==> src/rtl/dmem_arbiter.sv <==
// Two-port arbiter in front of the single data_memory port.
// Port 0 is the core load/store path, port 1 the image loader, which may
// hold a bounded burst lock. Read data returns one cycle after a read grant.
module dmem_arbiter #(
  parameter int unsigned DATA_WIDTH    = 32,
  parameter int unsigned ADDRESS_WIDTH = 20,
  parameter int unsigned MAX_BURST     = 16,
  parameter int unsigned CNT_WIDTH     = 16
) (
  input  logic                     clk,
  input  logic                     rst,
  input  logic                     p0_req,
  input  logic                     p0_we,
  input  logic                     p0_be,
  input  logic [ADDRESS_WIDTH-1:0] p0_addr,
  input  logic [DATA_WIDTH-1:0]    p0_wdata,
  output logic                     p0_gnt,
  output logic                     p0_rvalid,
  output logic [DATA_WIDTH-1:0]    p0_rdata,
  output logic                     core_stall,
  input  logic                     p1_req,
  input  logic                     p1_we,
  input  logic                     p1_be,
  input  logic [ADDRESS_WIDTH-1:0] p1_addr,
  input  logic [DATA_WIDTH-1:0]    p1_wdata,
  input  logic                     p1_lock,
  output logic                     p1_gnt,
  output logic                     p1_rvalid,
  output logic [DATA_WIDTH-1:0]    p1_rdata,
  output logic [ADDRESS_WIDTH-1:0] mem_addr,
  output logic [DATA_WIDTH-1:0]    mem_wdata,
  output logic                     mem_we,
  output logic                     mem_re,
  output logic                     mem_be,
  input  logic [DATA_WIDTH-1:0]    mem_rdata,
  output logic [CNT_WIDTH-1:0]     p0_wait_cnt
);

  localparam int unsigned BW = $clog2(MAX_BURST + 1);
  localparam logic [BW-1:0] MAX_B = BW'(MAX_BURST);

  typedef enum logic {
    IDLE  = 1'b0,
    LOCK1 = 1'b1
  } state_t;

  state_t               state_q, state_d;
  logic [BW-1:0]        burst_q, burst_d;
  logic                 last_q, last_d;   // port granted most recently
  logic                 pend_q, pend_d;   // read issued last cycle
  logic                 owner_q, owner_d; // port that issued that read
  logic [CNT_WIDTH-1:0] wait_q, wait_d;
  logic                 gnt0, gnt1;

  // State registers; reset drops any in-flight read return
  always_ff @(posedge clk or negedge rst) begin
    if (!rst) begin
      state_q <= IDLE;
      burst_q <= '0;
      last_q  <= 1'b1;
      pend_q  <= 1'b0;
      owner_q <= 1'b0;
      wait_q  <= '0;
    end else begin
      state_q <= state_d;
      burst_q <= burst_d;
      last_q  <= last_d;
      pend_q  <= pend_d;
      owner_q <= owner_d;
      wait_q  <= wait_d;
    end
  end

  // Arbitration, burst lock tracking, read tracker and stall counter
  always_comb begin
    state_d = state_q;
    burst_d = burst_q;
    last_d  = last_q;
    gnt0    = 1'b0;
    gnt1    = 1'b0;
    case (state_q)
      IDLE: begin
        if (p0_req && (!p1_req || last_q)) begin
          gnt0 = 1'b1;
        end else if (p1_req) begin
          gnt1 = 1'b1;
          if (p1_lock) begin
            state_d = LOCK1;
            burst_d = BW'(1);
          end
        end
      end
      LOCK1: begin
        if (!p1_lock) begin
          state_d = IDLE;
          burst_d = '0;
        end else if (burst_q == MAX_B) begin
          // Burst exhausted: hand the next conflict to the core
          state_d = IDLE;
          burst_d = '0;
          last_d  = 1'b1;
        end else if (p1_req) begin
          gnt1    = 1'b1;
          burst_d = burst_q + BW'(1);
        end
      end
      default: state_d = IDLE;
    endcase
    if (!rst) begin
      gnt0 = 1'b0;
      gnt1 = 1'b0;
    end
    if (gnt0) begin
      last_d = 1'b0;
    end else if (gnt1) begin
      last_d = 1'b1;
    end
    pend_d  = (gnt0 & ~p0_we) | (gnt1 & ~p1_we);
    owner_d = gnt1;
    wait_d  = wait_q;
    if (core_stall && (wait_q != '1)) begin
      wait_d = wait_q + CNT_WIDTH'(1);
    end
  end

  assign p0_gnt      = gnt0;
  assign p1_gnt      = gnt1;
  assign core_stall  = p0_req & ~gnt0;
  assign p0_wait_cnt = wait_q;

  // Memory port mux driven by the granted requester
  assign mem_addr  = gnt0 ? p0_addr  : (gnt1 ? p1_addr  : '0);
  assign mem_wdata = gnt0 ? p0_wdata : (gnt1 ? p1_wdata : '0);
  assign mem_be    = (gnt0 & p0_be) | (gnt1 & p1_be);
  assign mem_we    = (gnt0 & p0_we) | (gnt1 & p1_we);
  assign mem_re    = (gnt0 & ~p0_we) | (gnt1 & ~p1_we);

  // Read return routed by the registered owner
  assign p0_rvalid = pend_q & ~owner_q;
  assign p1_rvalid = pend_q & owner_q;
  assign p0_rdata  = p0_rvalid ? mem_rdata : '0;
  assign p1_rdata  = p1_rvalid ? mem_rdata : '0;

endmodule

==> config.mk <==
export PLATFORM = ihp-sg13g2
export DESIGN_NAME = dmem_arbiter
export DESIGN_NICKNAME = d
export VERILOG_FILES = /design/src/rtl/dmem_arbiter.sv
export SDC_FILE = /design/constraint.sdc
export NUM_CORES = 1
export LEC_CHECK = 0
export BUFFER_PORTS_ARGS = -buffer_cell sg13g2_buf_4
export CORE_UTILIZATION = 28
export CTS_BUF_LIST = sg13g2_buf_4
export CTS_CLUSTER_DIAMETER = 100
export DETAILED_ROUTE_END_ITERATION = 10
export HOLD_SLACK_MARGIN = 0.15
export PLACE_DENSITY = 0.66
export SYNTH_ARGS = -nofsm -noshare
export SYNTH_HDL_FRONTEND = slang
export SYNTH_SLANG_ARGS = --single-unit
==> constraint.sdc <==
create_clock -name clk -period 1.3 [get_ports clk]
set_input_delay 0.195 -clock clk [delete_from_list [all_inputs] [get_ports clk]]
set_output_delay 0.195 -clock clk [all_outputs]
set_load 0.05 [all_outputs]
==> ihp-sg13g2_excerpts/config.mk <==
# From ihp-sg13g2/config.mk (excerpt)
# The design's config.mk overrides what is set with ?=.
export DONT_USE_CELLS += \
sg13g2_lgcp_1 \
sg13g2_sighold \
sg13g2_slgcp_1 \
sg13g2_dfrbp_2
export CORE_MARGIN ?= 17.5
export PLACE_DENSITY ?= 0.65
export MIN_ROUTING_LAYER    ?= Metal2
export MAX_ROUTING_LAYER    ?= Metal5
==> ihp-sg13g2_excerpts/tech.lef <==
# From ihp-sg13g2/lef/sg13g2_tech.lef (excerpt)
LAYER Metal2
  TYPE ROUTING ;
  DIRECTION VERTICAL ;
  PITCH 0.48 ;
  WIDTH 0.20 ;
END Metal2
LAYER Metal3
  TYPE ROUTING ;
  DIRECTION HORIZONTAL ;
  PITCH 0.42 ;
  WIDTH 0.20 ;
END Metal3
LAYER Metal4
  TYPE ROUTING ;
  DIRECTION VERTICAL ;
  PITCH 0.48 ;
  WIDTH 0.20 ;
END Metal4
LAYER Metal5
  TYPE ROUTING ;
  DIRECTION HORIZONTAL ;
  PITCH 0.42 ;
  WIDTH 0.20 ;
END Metal5
# From ihp-sg13g2/lef/sg13g2_stdcell.lef (excerpt)
SITE CoreSite
  CLASS CORE ;
  SIZE 0.48 BY 3.78 ;
END CoreSite
==> ihp-sg13g2_excerpts/setRC.tcl <==
# From ihp-sg13g2/setRC.tcl (excerpt)
# kohm/um and pF/um, for estimates until the routed wires are extracted.
set_layer_rc -layer Metal2 -resistance 2.53519E-03 -capacitance 1.69121E-04
set_layer_rc -layer Metal3 -resistance 1.54329E-03 -capacitance 1.82832E-04
set_layer_rc -layer Metal4 -resistance 6.31424E-04 -capacitance 1.66454E-04
set_layer_rc -layer Metal5 -resistance 6.84051E-04 -capacitance 8.57431E-05
set_wire_rc -signal -resistance 2.07259E-03 -capacitance 1.73072E-04
set_wire_rc -clock -resistance 2.48603E-03 -capacitance 1.44812E-04
==> ihp-sg13g2_excerpts/cells.lib <==
/* Excerpt of the cell library that the flow read, with its values unchanged. Cells: for some kinds
   of gate, the type with the most instances after synthesis of the first run. It also covers part
   of the worst setup path after synthesis of the first run. Delay tables are given for some arcs of
   that path, cut to the rows and columns near its slews and loads. Of an arc's conditions, only
   those that set its delay on the path are kept. Everything else is left out. */
/* ihp-sg13g2/lib/sg13g2_stdcell_typ_1p20V_25C.lib */
library (sg13g2_stdcell_typ_1p20V_25C) {
  delay_model : table_lookup;
  capacitive_load_unit (1,pf);
  leakage_power_unit : "1pW";
  time_unit : "1ns";
  voltage_unit : "1V";
  nom_temperature : 25;
  nom_voltage : 1.2;
  operating_conditions (sg13g2_stdcell_typ_1p20V_25C) {
    process : 1;
    temperature : 25;
    voltage : 1.2;
  }
  lu_table_template (TIMING_DELAY_7x7ds1) {
    variable_1 : input_net_transition;
    variable_2 : total_output_net_capacitance;
  }
  cell (sg13g2_a22oi_1) {
    area : 10.8486;
    cell_leakage_power : 138.865;
    pin (Y) {
      direction : "output";
      function : "!((A1*A2)+(B1*B2))";
      timing () {
        related_pin : "A2";
        timing_sense : negative_unate;
        timing_type : combinational;
        when : "(A1 * B1)";
        cell_fall (TIMING_DELAY_7x7ds1) {
          index_1 ("0.174, 0.3294");
          index_2 ("0.001, 0.0234");
          values ( \
            "0.0991092, 0.213344", \
            "0.128457, 0.267354" \
          );
        }
      }
    }
    pin (A1) {
      direction : "input";
      capacitance : 0.00310361;
      rise_capacitance : 0.00308057;
      fall_capacitance : 0.00312665;
    }
    pin (A2) {
      direction : "input";
      capacitance : 0.00309569;
      rise_capacitance : 0.00314706;
      fall_capacitance : 0.00304433;
    }
    pin (B1) {
      direction : "input";
      capacitance : 0.00303787;
      rise_capacitance : 0.00317505;
      fall_capacitance : 0.0029007;
    }
    pin (B2) {
      direction : "input";
      capacitance : 0.00301539;
      rise_capacitance : 0.00307879;
      fall_capacitance : 0.002952;
    }
  }
  cell (sg13g2_and2_1) {
    area : 9.072;
    cell_leakage_power : 137.61;
    pin (X) {
      direction : "output";
      function : "(A*B)";
    }
    pin (A) {
      direction : "input";
      capacitance : 0.00254256;
      rise_capacitance : 0.00254437;
      fall_capacitance : 0.00254074;
    }
    pin (B) {
      direction : "input";
      capacitance : 0.00253612;
      rise_capacitance : 0.0025895;
      fall_capacitance : 0.00248274;
    }
  }
  cell (sg13g2_buf_1) {
    area : 7.2576;
    pin (X) {
      direction : "output";
      function : "A";
      timing () {
        related_pin : "A";
        timing_sense : positive_unate;
        timing_type : combinational;
        cell_rise (TIMING_DELAY_7x7ds1) {
          index_1 ("0.0966, 0.174, 0.3294");
          index_2 ("0.0648, 0.108");
          values ( \
            "0.26469, 0.385024", \
            "0.286279, 0.406452", \
            "0.317797, 0.437829" \
          );
        }
      }
    }
    pin (A) {
      direction : "input";
      capacitance : 0.00226339;
      rise_capacitance : 0.00229273;
      fall_capacitance : 0.00223405;
    }
  }
  cell (sg13g2_dfrbpq_1) {
    area : 48.9888;
    pin (Q) {
      direction : "output";
      function : "IQ";
      timing () {
        related_pin : "CLK";
        timing_sense : non_unate;
        timing_type : rising_edge;
        cell_fall (TIMING_DELAY_7x7ds1) {
          index_1 ("0.0186, 0.0966, 0.174");
          index_2 ("0.001, 0.0234, 0.039");
          values ( \
            "0.154285, 0.209118, 0.243731", \
            "0.191894, 0.246853, 0.281603", \
            "0.217177, 0.272107, 0.306819" \
          );
        }
      }
    }
    pin (CLK) {
      direction : "input";
      capacitance : 0.00276968;
      rise_capacitance : 0.00296935;
      fall_capacitance : 0.00253673;
    }
    pin (D) {
      direction : "input";
      capacitance : 0.00141962;
      rise_capacitance : 0.00140953;
      fall_capacitance : 0.00142972;
    }
    pin (RESET_B) {
      direction : "input";
      capacitance : 0.00508666;
      rise_capacitance : 0.00509659;
      fall_capacitance : 0.00507838;
    }
    ff (IQ,IQN) {
      clear : "RESET_B'";
      clocked_on : "CLK";
      next_state : "D";
    }
  }
  cell (sg13g2_inv_1) {
    area : 5.4432;
    cell_leakage_power : 63.0032;
    pin (Y) {
      direction : "output";
      function : "!(A)";
      timing () {
        related_pin : "A";
        timing_sense : negative_unate;
        timing_type : combinational;
        cell_rise (TIMING_DELAY_7x7ds1) {
          index_1 ("0.0186, 0.0966");
          index_2 ("0.0234, 0.039, 0.0648");
          values ( \
            "0.0848969, 0.128137, 0.199515", \
            "0.127379, 0.172342, 0.243951" \
          );
        }
      }
    }
    pin (A) {
      direction : "input";
      capacitance : 0.00286745;
      rise_capacitance : 0.0029192;
      fall_capacitance : 0.00281571;
    }
  }
  cell (sg13g2_nand2_1) {
    area : 7.2576;
    pin (Y) {
      direction : "output";
      function : "!(A*B)";
      timing () {
        related_pin : "B";
        timing_sense : negative_unate;
        timing_type : combinational;
        cell_fall (TIMING_DELAY_7x7ds1) {
          index_1 ("0.0186, 0.0966, 0.174");
          index_2 ("0.001, 0.0234");
          values ( \
            "0.0350609, 0.128175", \
            "0.0596944, 0.16506", \
            "0.0739712, 0.196359" \
          );
        }
      }
    }
    pin (A) {
      direction : "input";
      capacitance : 0.00288593;
      rise_capacitance : 0.00292764;
      fall_capacitance : 0.00284422;
    }
    pin (B) {
      direction : "input";
      capacitance : 0.00297812;
      rise_capacitance : 0.00309603;
      fall_capacitance : 0.0028602;
    }
  }
  cell (sg13g2_nand2b_1) {
    area : 9.072;
    pin (Y) {
      direction : "output";
      function : "!(!A_N*B)";
      timing () {
        related_pin : "A_N";
        timing_sense : positive_unate;
        timing_type : combinational;
        cell_fall (TIMING_DELAY_7x7ds1) {
          index_1 ("0.0186, 0.0966");
          index_2 ("0.001, 0.0234, 0.039");
          values ( \
            "0.0626503, 0.158686, 0.222765", \
            "0.0948581, 0.191487, 0.25572" \
          );
        }
      }
    }
    pin (A_N) {
      direction : "input";
      capacitance : 0.00224218;
      rise_capacitance : 0.0022721;
      fall_capacitance : 0.00221226;
    }
    pin (B) {
      direction : "input";
      capacitance : 0.00302537;
      rise_capacitance : 0.00314371;
      fall_capacitance : 0.00290704;
    }
  }
  cell (sg13g2_nor2_1) {
    area : 7.2576;
    pin (Y) {
      direction : "output";
      function : "!(A+B)";
      timing () {
        related_pin : "A";
        timing_sense : negative_unate;
        timing_type : combinational;
        cell_rise (TIMING_DELAY_7x7ds1) {
          index_1 ("0.0186, 0.0966");
          index_2 ("0.001, 0.0234, 0.039");
          values ( \
            "0.0419479, 0.172917, 0.262696", \
            "0.0656106, 0.20404, 0.294121" \
          );
        }
      }
    }
    pin (A) {
      direction : "input";
      capacitance : 0.00304068;
      rise_capacitance : 0.00301218;
      fall_capacitance : 0.00306918;
    }
    pin (B) {
      direction : "input";
      capacitance : 0.00291906;
      rise_capacitance : 0.00299277;
      fall_capacitance : 0.00284534;
    }
  }
}
### After elaboration in Yosys (flattened, before gate mapping)

Index checks and enable logic that the tools add are counted.

| operators by class | value |
|---|---|
| $add $sub $neg | 2 |
| equality and inequality tests | 6 |
| multiplexer cells | 33 |
| bitwise gates (word level) | 17 |
| reduce and logical (&&, ||, !) cells | 9 |

Operators by type and width:

| operator | number |
|---|---|
| $mux 32 | 4 |
| $mux 20 | 2 |
| $mux 5 | 6 |
| $mux 1 | 18 |
| $add 16x1->16 const B | 1 |
| $ne 16x16->1 const B | 1 |
| $pmux 5 s2 | 1 |
| $and 1x1->1 | 9 |
| $reduce_bool 3->1 | 3 |
| $ne 2x2->1 const B | 3 |
| $add 5x1->5 const B | 1 |
| $eq 5x5->1 const B | 1 |
| $not 1->1 | 5 |
| $ne 4x3->1 const B | 1 |
| $pmux 1 s2 | 2 |
| $reduce_and 4->1 | 1 |
| $or 1x1->1 | 3 |
| $reduce_and 3->1 | 1 |
| $logic_and 1x1->1 | 2 |
| $logic_not 1->1 | 1 |
| $logic_or 1x1->1 | 1 |

| storage, ports and cells | value |
|---|---|
| flip-flop bits (word level) | 25 |
| input bits | 145 |
| output and inout bits | 140 |
| word-level logic and storage cells | 73 |

### Depth between registers and ports, before layout

Gate-level depths: netlist of the first run.

| depth | value |
|---|---|
| depth after elaboration | 9 |
| depth in mapped cells | 8 |
| mapped depth without buffers | 6 |

### Worst setup path after synthesis of the first run

Ideal clock, no wire load.

| path | value |
|---|---|
| kind | register -> output |
| start point | register state_q |
| end point | output port mem_wdata[22] |
| arrival time | 1.204 ns |
| required time | 1.105 ns |
| path slack | -0.099 ns |
| cell stages (with the launch flop) | 8 |
| path buffers | 1 |
| path through | dfrbpq_1 > nand2b_1 > nor2_1 > nand2_1 > inv_1 > buf_1 > a22oi_1 > inv_1 |

| on the way | value |
|---|---|
| elaborated cells on any way between the ends | 7 |
| classes of those cells | mux: 6; bitwise: 1 |

RTL lines:

| element | line | RTL |
|---|---|---|
| start, declared | 47 | `state_t state_q, state_d;` |
| start signal, assigned | 65 | `state_q <= state_d;` |
| $mux 1 | 81 | `case (state_q)` |
| $mux 1 | 109 | `if (!rst) begin` |
| named net p0_gnt | 17 | `output logic p0_gnt,` |
| $mux 32 | 133 | `assign mem_wdata = gnt0 ? p0_wdata : (gnt1 ? p1_wdata : '0);` |
| end, declared | 31 | `output logic [DATA_WIDTH-1:0] mem_wdata,` |

The timed path passes the listed nets, and every way through them passes these cells.

### Worst setup path in the final report of the first run

| path | value |
|---|---|
| start point | register burst_q[0] |
| end point | output port mem_wdata[16] |

| on the way | value |
|---|---|
| longest elaborated chain between the ends | 7 |

Ends and longest elaborated chain:

| element | line | RTL |
|---|---|---|
| start, declared | 48 | `logic [BW-1:0] burst_q, burst_d;` |
| start signal, assigned | 66 | `burst_q <= burst_d;` |
| $eq 5x5->1 | 97 | `end else if (burst_q == MAX_B) begin` |
| $mux 1 | 97 |  |
| $mux 1 | 94 | `if (!p1_lock) begin` |
| $pmux 1 s2 | 81 |  |
| $mux 1 | 109 |  |
| $mux 32 (2 in a row) | 133 |  |

Every way passes these cells.

### Cells and area after synthesis of the first run, for the excerpt's cell types

Instances and area:

| library cell | number | total area (um2) |
|---|---|---|
| and2_1 | 72 | 653.2 |
| inv_1 | 59 | 321.1 |
| a22oi_1 | 55 | 596.7 |
| dfrbpq_1 | 25 | 1224.7 |
| buf_1 | 13 | 94.3 |
| nand2_1 | 10 | 72.6 |
| nand2b_1 | 7 | 63.5 |
| nor2_1 | 5 | 36.3 |
| other types (18) | 71 | 783.8 |
| all cells | 317 | 3846.3 |

### Worst setup path after synthesis of the first run, arc by arc

Ideal clock, no wire load.

| launch | value |
|---|---|
| kind | register -> output |
| clock arrival at the launching flip-flop | 0.0000 ns |

Arc by arc:

| library cell | timing arc | transitions | input transition (ns) | output load (pF) | cell delay (ns) | output arrival (ns) |
|---|---|---|---|---|---|---|
| dfrbpq_1 | CLK -> Q | rise -> fall | 0.0000 | 0.0194 | 0.1903 | 0.1903 |
| nand2b_1 | A_N -> Y | fall -> fall | 0.0672 | 0.0064 | 0.1057 | 0.2960 |
| nor2_1 | A -> Y | fall -> rise | 0.0525 | 0.0031 | 0.0648 | 0.3608 |
| nand2_1 | B -> Y | rise -> fall | 0.0477 | 0.0091 | 0.0795 | 0.4403 |
| inv_1 | A -> Y | fall -> rise | 0.0651 | 0.0272 | 0.1210 | 0.5613 |
| buf_1 | A -> X | rise -> rise | 0.1210 | 0.0783 | 0.3091 | 0.8704 |
| a22oi_1 | A2 -> Y | rise -> fall | 0.3254 | 0.0028 | 0.1389 | 1.0093 |
| inv_1 | A -> Y | fall -> rise | 0.0819 | 0.0500 | 0.1945 | 1.2038 |

| at the end point | value |
|---|---|
| arrival time | 1.2038 ns |
| required time | 1.1050 ns |
| path slack | -0.0988 ns |

==> metrics.cfg, run 1 <==
[status]
outcome=complete, but fails checks
violations=negative setup slack

[worst_setup_path]
cpPeakStageDelay_ns=0.19
r2r_slack_ns=0.05
cp-start-kind=register
critPathArrivalTime_ns=1.25
slowest_stage=dfrbpq_1
cp_common_cell=buf_4
r2r_end=p0_wait_cnt[3]
reg2regPathDepth=5
crit_chain=or3_1, o21ai_1, a21oi_2, buf_4, buf_2, a22oi_1, inv_1, buf_4
r2r_start=p0_wait_cnt[8]
end_kind=output pin
required_ns=1.11
path_class=reg2out
cp_max_fo=7

[grt]
grt_use_total_pct=10.6
overflow=0
antenna_found_initial=0
grt_max_degree=9
grt_pass1_wl_um=27200
grt_pass1_vias=3451

[route]
drt_wl_total_um=19000
vias_per_cell=5.11
drc_errors=0
wl_per_cell_um=28.9
vias=3356
ant_nets=0
firstDrtPassIters=4
drt_iter0_markers=164

[placed_design]
gp_congestion=0.680
dp_cells=635
post-place-ws_ns=0.0305
dp_hpwl_um=16900
io_buffers=284

[die]
core-area_um2=13200
die_h_um=152
die_w_um=152
ioPinCount=285
die_area_um2=23200
rows=30
taps=0
initial_core_util_pct=29.1

[sta]
slew_violations=0
finalSetupViolations=55
grt_setup_unrepaired=true
skew_ns=0.00392
setup_slack_ns=-0.150
drv_fanout=0
tightest_slew_ns=0.295
hold_violations=0
fin_crit_sh_pct=112
fmax_mhz=690
max_slew_margin_pct=88.2
min_period_ns=1.45

[pwr]
p_leak_uw=0.383
powerDensity_nw_per_um2=393
ir_drop_v=0.00990

[layout]
area_growth_pct=124
final.fill_count=693
fin_cells=657
num-nets-final=801
layout-drive-gt1-share_pct=49.5
antenna-diode-count=0

[worst_hold_path]
min_to=pend_q
holdPathStages=2
hold_path_class=in2reg
min_from=p0_we

[cts]
cts_buffers=5
cts.path.max_buffers=2
root_buffer=buf_4
clkSlewWorstSetupHoldPaths_ns=0.05
cts_tree=done
worstSkewPairLatency_ns=0.20
cts_sinks=25
htree_levels=2

[logic_synthesis]
syn-num-nets=462
synth-warning-count=1
ys_ff_latch=25
syn_area_per_cell_um2=12.1
syn_area_um2=3850
ys_types=26
yosysSeqAreaShare_pct=31.8
synthesis.instances=317

[flow_run]
cap_violations=0

## synthesized netlist by cell type
library cell | n | area [um^2]
buf_4 | 5 | 72.6
nor3_2 | 1 | 16.3
or3_1 | 1 | 12.7
and4_1 | 1 | 14.5
or2_1 | 4 | 36.3
and2_1 | 72 | 653
nand3_1 | 8 | 72.6
xor2_1 | 3 | 43.5
a21oi_1 | 6 | 54.4
nand3b_1 | 2 | 25.4
nand2b_1 | 7 | 63.5
inv_1 | 59 | 321
o21ai_1 | 15 | 136
dfrbpq_1 | 25 | 1220
nor2b_1 | 3 | 27.2
nor3_1 | 2 | 18.1
a221oi_1 | 1 | 14.5
a21o_1 | 2 | 25.4
nor2_1 | 5 | 36.3
nand2_1 | 10 | 72.6
xnor2_1 | 9 | 131
a22oi_1 | 55 | 597
buf_1 | 13 | 94.3
buf_2 | 2 | 18.1
nand4_1 | 3 | 32.7
nor4_1 | 3 | 32.7
## logic make-up (layout without fill, tap and decap cells)
group | Yosys count | count (layout) | synth area share (%)
and+or+nand+nor | 122 | 122 | 29.0
AOI/OAI and AO/OA | 79 | 79 | 21.5
buffers and inverters | 79 | 419 | 13.2
DFF | 25 | 25 | 31.8
xor gates and xnor gates | 12 | 12 | 4.53
## per-stage QoR
| step | power, uW | cell area, um^2 | TNS (ns) | hold slack [ns] | util, % |
|---|---|---|---|---|---|
| 5_1_grt | 3540 | 8630 | -13.08 | 0.187 | 65.3 |
| 4_1_cts | 3370 | 8470 | -6.86 | 0.187 | 64.0 |
| 3_5_place_dp | 3020 | 8290 | 0 | 0.294 | 62.7 |
| 2_1_floorplan | 2200 | 3870 | -0.128 | 0.274 | - |
| 6_report | 3390 | 8630 | -6.19 | 0.183 | 65.3 |
| 3_3_place_gp | 3010 | 8290 | 0 | 0.289 | 62.7 |
## cells in the final DEF (no fill, tap or decap), drive strengths merged, types with 2 or more instances in the layout
| cell type | count |
|---|---|
| buf | 356 |
| and2 | 72 |
| inv | 62 |
| a22oi | 55 |
| dfrbpq | 25 |
| o21ai | 15 |
| nand2 | 10 |
| xnor2 | 9 |
| nand3 | 8 |
| nand2b | 7 |
| a21oi | 6 |
| nor2 | 5 |
| or2 | 4 |
| xor2 | 3 |
| nand4 | 3 |
| nor4 | 3 |
| nor2b | 3 |
| nor3 | 3 |
| a21o | 2 |
| nand3b | 2 |
## where the power goes
| group | switching (uW) | internal (uW) |
|---|---|---|
| combinational | 992 | 773 |
| clock | 178 | 149 |
| sequential | 73.3 | 1230 |
| total | 1240 | 2150 |
## sequential cells by signal, summed over array words and instances, names as in the netlist
| signal | flops |
|---|---|
| p0_wait_cnt | 16 |
| burst_q | 5 |
| state_q | 1 |
| owner_q | 1 |
| pend_q | 1 |
| last_q | 1 |
## critical path: cells and delay by family (launching register included)
family | cells | cell delay, ns
and+or+nand+nor | 1 | 0.17
buffers and inverters | 4 | 0.38
DFF | 1 | 0.19
AOI/OAI and AO/OA | 3 | 0.34
## timing repair
item                                    CTS  global route
endpoints found under the setup margin   82            72
pin swaps                                 2             7
setup buffers                             1            12
resized for setup                        16            14
hold buffers                              1             0
endpoints found under the hold margin     1             0
## how the worst max path moves through the flow
stage,startpoint,end,slack (ns)
after floorplan,burst_q[0],mem_wdata[22],-0.006
after detailed placement,p1_lock,mem_wdata[9],0.03
after global placement,rst,mem_wdata[17],0.04
after global routing,burst_q[1],mem_wdata[22],-0.27
final,burst_q[0],mem_wdata[16],-0.15
after CTS,burst_q[0],mem_addr[12],-0.15
## layout make-up
class	count	area [um^2]	area share, %
clock inverter	3	16.3	0.189
timing repair buffer	352	4840	56.0
multi-input combinational	213	2160	25.0
inverter	59	323	3.74
clock buffer	5	72.6	0.841
sequential	25	1230	14.2
## per-layer routing
| metal | GRT usage (%) | wire (um) |
|---|---|---|
| Metal5 | 0 | 0 |
| Metal4 | 0.196 | 363 |
| Metal3 | 17.7 | 8980 |
| Metal2 | 25.6 | 9620 |
No activity file was read; power rests on OpenSTA's default activity.
==> inputs of run 2 (changes only) <==
Settings changed: CORE_UTILIZATION 28 to 37, PLACE_DENSITY 0.66 to 0.84.
==> metrics.cfg, run 2 (same netlist as run 1, synthesis figures left out) <==
[status]
outcome=complete, but fails checks
violations=negative setup slack

[layout]
final.fill_count=214  ; -69%
antenna-diode-count=0  ; unchanged
fin_area_um2=9210  ; +6.6%
layout-drive-gt1-share_pct=52.4  ; +3.0 points
layout_common_cells=239 x buf_4, 71 x and2_1, 60 x buf_8
largest_reg_flops=16  ; unchanged
fin_cells=654  ; -0.46%
area_growth_pct=139
num-nets-final=798  ; -0.37%
layout_commonest_cell=buf_4

[sta]
skew_ns=0.00620  ; +0.00228 ns
slew_violations=0  ; unchanged
tns_ns=-15.80  ; -9.61 ns
max_slew_margin_pct=89.0  ; +0.75 points
fin_crit_sh_pct=128  ; +16 points
tightest_slew_ns=0.276  ; -0.0188 ns
hold_violations=0  ; unchanged
min_period_ns=1.66  ; +0.212 ns
drv_fanout=0  ; unchanged
grt_setup_unrepaired=true
finalSetupViolations=61  ; +11%
fmax_mhz=602  ; -13%
setup_slack_ns=-0.362  ; -0.212 ns

[route]
wl_metal4_um=2640  ; +630%
top_layer=Metal5
wl_per_cell_um=39.5  ; +37%
firstDrtPassIters=4  ; unchanged
drt_wl_total_um=25800  ; +36%
wl_metal2_um=11100  ; +16%
drc_errors=0  ; unchanged
wl_metal3_um=11800  ; +31%
vias=4134  ; +23%
ant_nets=0  ; unchanged
vias_per_cell=6.32  ; +24%
drt_iter0_markers=594  ; +260%

[worst_setup_path]
end_kind=output pin
r2r_end=burst_q[4]
r2r_slack_ns=-0.09  ; -0.14 ns
required_ns=1.11  ; about the same
critPathArrivalTime_ns=1.47  ; +0.22 ns
reg2regPathDepth=9  ; +4
path_class=reg2out
cp-start-kind=register
cp_max_fo=7  ; unchanged
r2r_start=burst_q[0]

[pwr]
powerDensity_nw_per_um2=404  ; +2.8%
swShare_pct=38.0  ; +1.3 points
p_switching_uw=1410  ; +14%
p_clk_share_pct=8.6  ; -1.1 points
internal_power_uw=2310  ; +7.3%
power_frac_comb_pct=55.9  ; +3.8 points
p_leak_uw=0.203  ; -47%
ir_drop_v=0.00404  ; -59%
pwr-share-seq_pct=35.5  ; -2.8 points

[die]
ioPinCount=285  ; unchanged
die_h_um=137  ; -10%
rows=26  ; -13%
core-area_um2=9950  ; -25%
taps=0  ; unchanged
die_area_um2=18800  ; -19%
initial_core_util_pct=38.7  ; +9.6 points
die_w_um=137  ; -10%

[worst_hold_path]
min_from=p1_req
hold_path_class=in2reg
min_to=state_q
holdPathStages=3  ; +1

[placed_design]
dpl-instance-area_um2=8200  ; -1.1%
io_buffers=284  ; unchanged
dp_hpwl_um=16900  ; +0.27%
gp_congestion=0.724  ; +6.5%
dp_cells=634  ; -0.16%

[grt]
grt_pass1_vias=3779  ; +9.5%
grt_max_degree=9  ; unchanged
overflow=0  ; unchanged
antenna_found_initial=0  ; unchanged
grt_use_total_pct=16.0  ; +5.4 points
grt_pass1_wl_um=32600  ; +20%

[cts]
cts_sinks=25  ; unchanged
cts_buffers=5  ; unchanged
clkSlewWorstSetupHoldPaths_ns=0.05  ; about the same
cts.path.max_buffers=2  ; unchanged
cts_tree=done
root_buffer=buf_4
htree_levels=2  ; unchanged
worstSkewPairLatency_ns=0.19  ; about the same
hold_buffers=0  ; -1

[flow_run]
cap_violations=0  ; unchanged

-- run 2: changes by cell type in the layout (fill, tap and decap cells not counted), sizes merged --
cell         delta
buf             -2
dlygate4sd3     -1
-- run 2: layout make-up --
type	count	area, um^2	area share (%)
inverters	59	357	3.88
multi-input cells	213	2150	23.3
clock inverters	3	16.3	0.177
clock buffers	5	72.6	0.788
repair buffers	349	5380	58.4
flip-flops and latches	25	1230	13.4
-- run 2: how the worst max path moves through the flow --
stage | startpoint | to | slack [ns] | cells after the start
after global placement | p1_lock | mem_wdata[28] | 0.01 | 9
after global routing | burst_q[0] | mem_wdata[23] | -0.45 | 9
after detailed placement | p1_lock | mem_wdata[18] | -0.03 | 9
after floorplan | burst_q[0] | mem_wdata[22] | -0.006 | 8
final | burst_q[0] | mem_wdata[23] | -0.36 | 9
after CTS | burst_q[2] | mem_wdata[16] | -0.17 | 8
-- run 2: metrics by stage --
step                      util, %  worst slack, ns  power (uW)  hold WS, ns
after floorplan                 -         -0.00649        2200        0.274
after detailed placement     82.4          -0.0317        3010        0.293
after global placement       82.4           0.0138        2960        0.288
after global routing         92.5           -0.451        3830        0.220
after CTS                    90.1           -0.171        3530        0.201
final                        92.5           -0.362        3720        0.226
-- run 2: layer usage --
metal / vias up / global-route usage, %
Metal5: - / 0
Metal3: 380 / 26.7
Metal4: 26 / 1.13
Metal1: 1747 / -
Metal2: 1981 / 37.8
-- run 2: critical path: stages, from the launching register on --
cell      delay [ns]
dfrbpq_1        0.20
or3_1           0.18
o21ai_1         0.10
buf_2           0.12
a21oi_2         0.10
buf_8           0.13
buf_8           0.09
a22oi_1         0.13
inv_1           0.11
buf_8           0.11
-- run 2: what timing repair did --
item | 4_1_cts | 5_1_grt
setup endpoints to repair | 87 | 74
gates cloned | 0 | 0
pin swaps | 52 | 8
endpoints found under the hold margin | 0 | 0
setup buffers | 4 | 9
gates resized for setup | 81 | 39
-- run 2: power by group through the flow --
stage / registers [uW] / logic, uW / clock network, uW
2_1_floorplan: 1480 / 721 / 0
3_3_place_gp: 1310 / 1650 / 0
3_5_place_dp: 1320 / 1690 / 0
4_1_cts: 1310 / 1900 / 319
5_1_grt: 1330 / 2140 / 355
6_report: 1320 / 2080 / 319
==> inputs of run 3 (changes only) <==
Settings changed: CAP_MARGIN set to 10, CORE_UTILIZATION 37 to 33, PLACE_DENSITY 0.84 to 0.79.
Clock period 1.3 ns to 1.5 ns, I/O delays scaled along.
==> metrics.cfg, run 3 (same netlist as run 1, synthesis figures left out) <==
[die]
die_area_um2=20400  ; +9.0%
core-area_um2=11400  ; +14%
taps=0  ; unchanged
ioPinCount=285  ; unchanged
die_w_um=143  ; +4.4%
initial_core_util_pct=33.8  ; -4.8 points
rows=28  ; +7.7%
die_h_um=143  ; +4.4%

[pwr]
ir_drop_v=0.0106  ; +160%
p_leak_uw=0.283  ; +39%
powerDensity_nw_per_um2=343  ; -15%
p_total_uw=3010  ; -19%

[cts]
htree_levels=2  ; unchanged
cts_sinks=25  ; unchanged
cts_buffers=5  ; unchanged
cts.path.max_buffers=2  ; unchanged
cts_tree=done
root_buffer=buf_4
clkSlewWorstSetupHoldPaths_ns=0.05  ; about the same
worstSkewPairLatency_ns=0.19  ; about the same

[layout]
largest_reg_flops=16  ; unchanged
layout_common_cells=260 x buf_4, 71 x and2_1, 59 x inv_1
fin_area_um2=8760  ; -4.8%
layout_commonest_cell=buf_4
area_growth_pct=128
register_area_um2=1230  ; -0.15%
fin_cells=637  ; -2.6%
layout-drive-gt1-share_pct=49.9  ; -2.5 points
utilization_pct=77.0  ; -15 points
num-nets-final=781  ; -2.1%
final.fill_count=475  ; +120%
multi_input_area_um2=2140  ; -0.67%
antenna-diode-count=0  ; unchanged

[worst_setup_path]
critPathArrivalTime_ns=1.36  ; -0.11 ns
slowest_stage=dfrbpq_2
cp_common_cell=buf_8
cp_top_family=buffers and inverters
required_ns=1.27  ; +0.16 ns
cp_max_fo=7  ; unchanged
cpPeakStageDelay_ns=0.19  ; about the same
end_kind=output pin
path_class=reg2out
cp-start-kind=register
crit_chain=or3_1, o21ai_1, a21oi_2, buf_8, buf_1, buf_8, a22oi_1, inv_1, buf_8
crit_buf_inv=5  ; unchanged

[route]
vias_per_cell=5.33  ; -16%
ant_nets=0  ; unchanged
drt_wl_total_um=19800  ; -23%
vias=3394  ; -18%
wl_per_cell_um=31.1  ; -21%
drt_iter0_markers=184  ; -69%
firstDrtPassIters=4  ; unchanged
drc_errors=0  ; unchanged

[sta]
min_period_ns=1.58
max_slew_margin_pct=85.4  ; -3.6 points
skew_ns=0.00730  ; +0.00110 ns
fin_crit_sh_pct=106
tightest_slew_ns=0.366  ; +0.0896 ns
grt_setup_unrepaired=true
hold_violations=0  ; unchanged
setup_slack_ns=-0.0836  ; +0.278 ns
drv_fanout=0  ; unchanged
fmax_mhz=631
slew_violations=0  ; unchanged
finalSetupViolations=37  ; -39%

[status]
outcome=complete, but fails checks
violations=negative setup slack

[grt]
grt_pass1_wl_um=26600  ; -18%
overflow=0  ; unchanged
antenna_found_initial=0  ; unchanged
grt_use_total_pct=12.2  ; -3.8 points
grt_max_degree=9  ; unchanged
grt_pass1_vias=3317  ; -12%

[worst_hold_path]
hold_path_class=in2reg

[placed_design]
io_buffers=284  ; unchanged
dp_cells=616  ; -2.8%
dp_hpwl_um=16800  ; -0.80%
post-place-ws_ns=0.00926  ; +0.0410 ns
dpl-instance-area_um2=8120  ; -1.0%
gp_congestion=0.736  ; +1.7%

[flow_run]
cap_violations=0  ; unchanged

run 3: report_power, final:
| group | internal [uW] | total [uW] | switching (uW) |
|---|---|---|---|
| logic | 726 | 1590 | 867 |
| clock network | 129 | 273 | 144 |
| registers | 1060 | 1140 | 79.3 |
| total | 1920 | 3010 | 1090 |
run 3: per-layer routing:
| metal | vias to the layer above | track usage [%] | wire length (um) |
|---|---|---|---|
| Metal1 | 1712 | - | - |
| Metal2 | 1554 | 27.9 | 9240 |
| Metal3 | 128 | 21.3 | 9740 |
| Metal4 | 0 | 0.388 | 839 |
| Metal5 | - | 0 | 0 |
run 3: path summary, 6_finish.rpt:
check | from | endpoint | slack [ns] | cells after the start
min in group asynchronous | rst | p0_wait_cnt[0] | 0.22 | 1
hold reg to reg | p0_wait_cnt[13] | p0_wait_cnt[13] | 0.30 | 1
max in group asynchronous | rst | p0_wait_cnt[6] | 0.75 | 3
setup reg to reg | p0_wait_cnt[1] | p0_wait_cnt[9] | 0.25 | 5
hold / removal | p1_lock | state_q | 0.19 | 3
setup / recovery | burst_q[2] | mem_addr[4] | -0.08 | 9
run 3: worst register-to-register path: stages (launching register included):
cell,delay [ns]
dfrbpq_1,0.24
and4_1,0.21
nand2_1,0.13
nor3_2,0.24
nand4_1,0.19
xnor2_1,0.11
run 3: per-stage QoR:
step                      setup TNS (ns)  hold WS, ns
after floorplan                        0        0.279
after global placement                 0        0.285
after detailed placement               0        0.290
after CTS                        -0.0161        0.184
after global routing               -4.56        0.181
final                              -1.41        0.191
run 3: area by class of cell:
class                           count  area share (%)
Sequential cell                    25            14.0
Clock inverter                      3           0.186
Inverter                           59            3.73
Clock buffer                        5           0.828
Multi-Input combinational cell    213            24.4
Timing Repair Buffer              332            56.9
run 3: repair_timing:
action | in CTS | in global routing
setup endpoints to repair | 53 | 54
hold buffers | 0 | 0
hold endpoints to repair | 0 | 0
pin swaps | 10 | 38
setup buffers | 4 | 9
resized for setup | 25 | 42
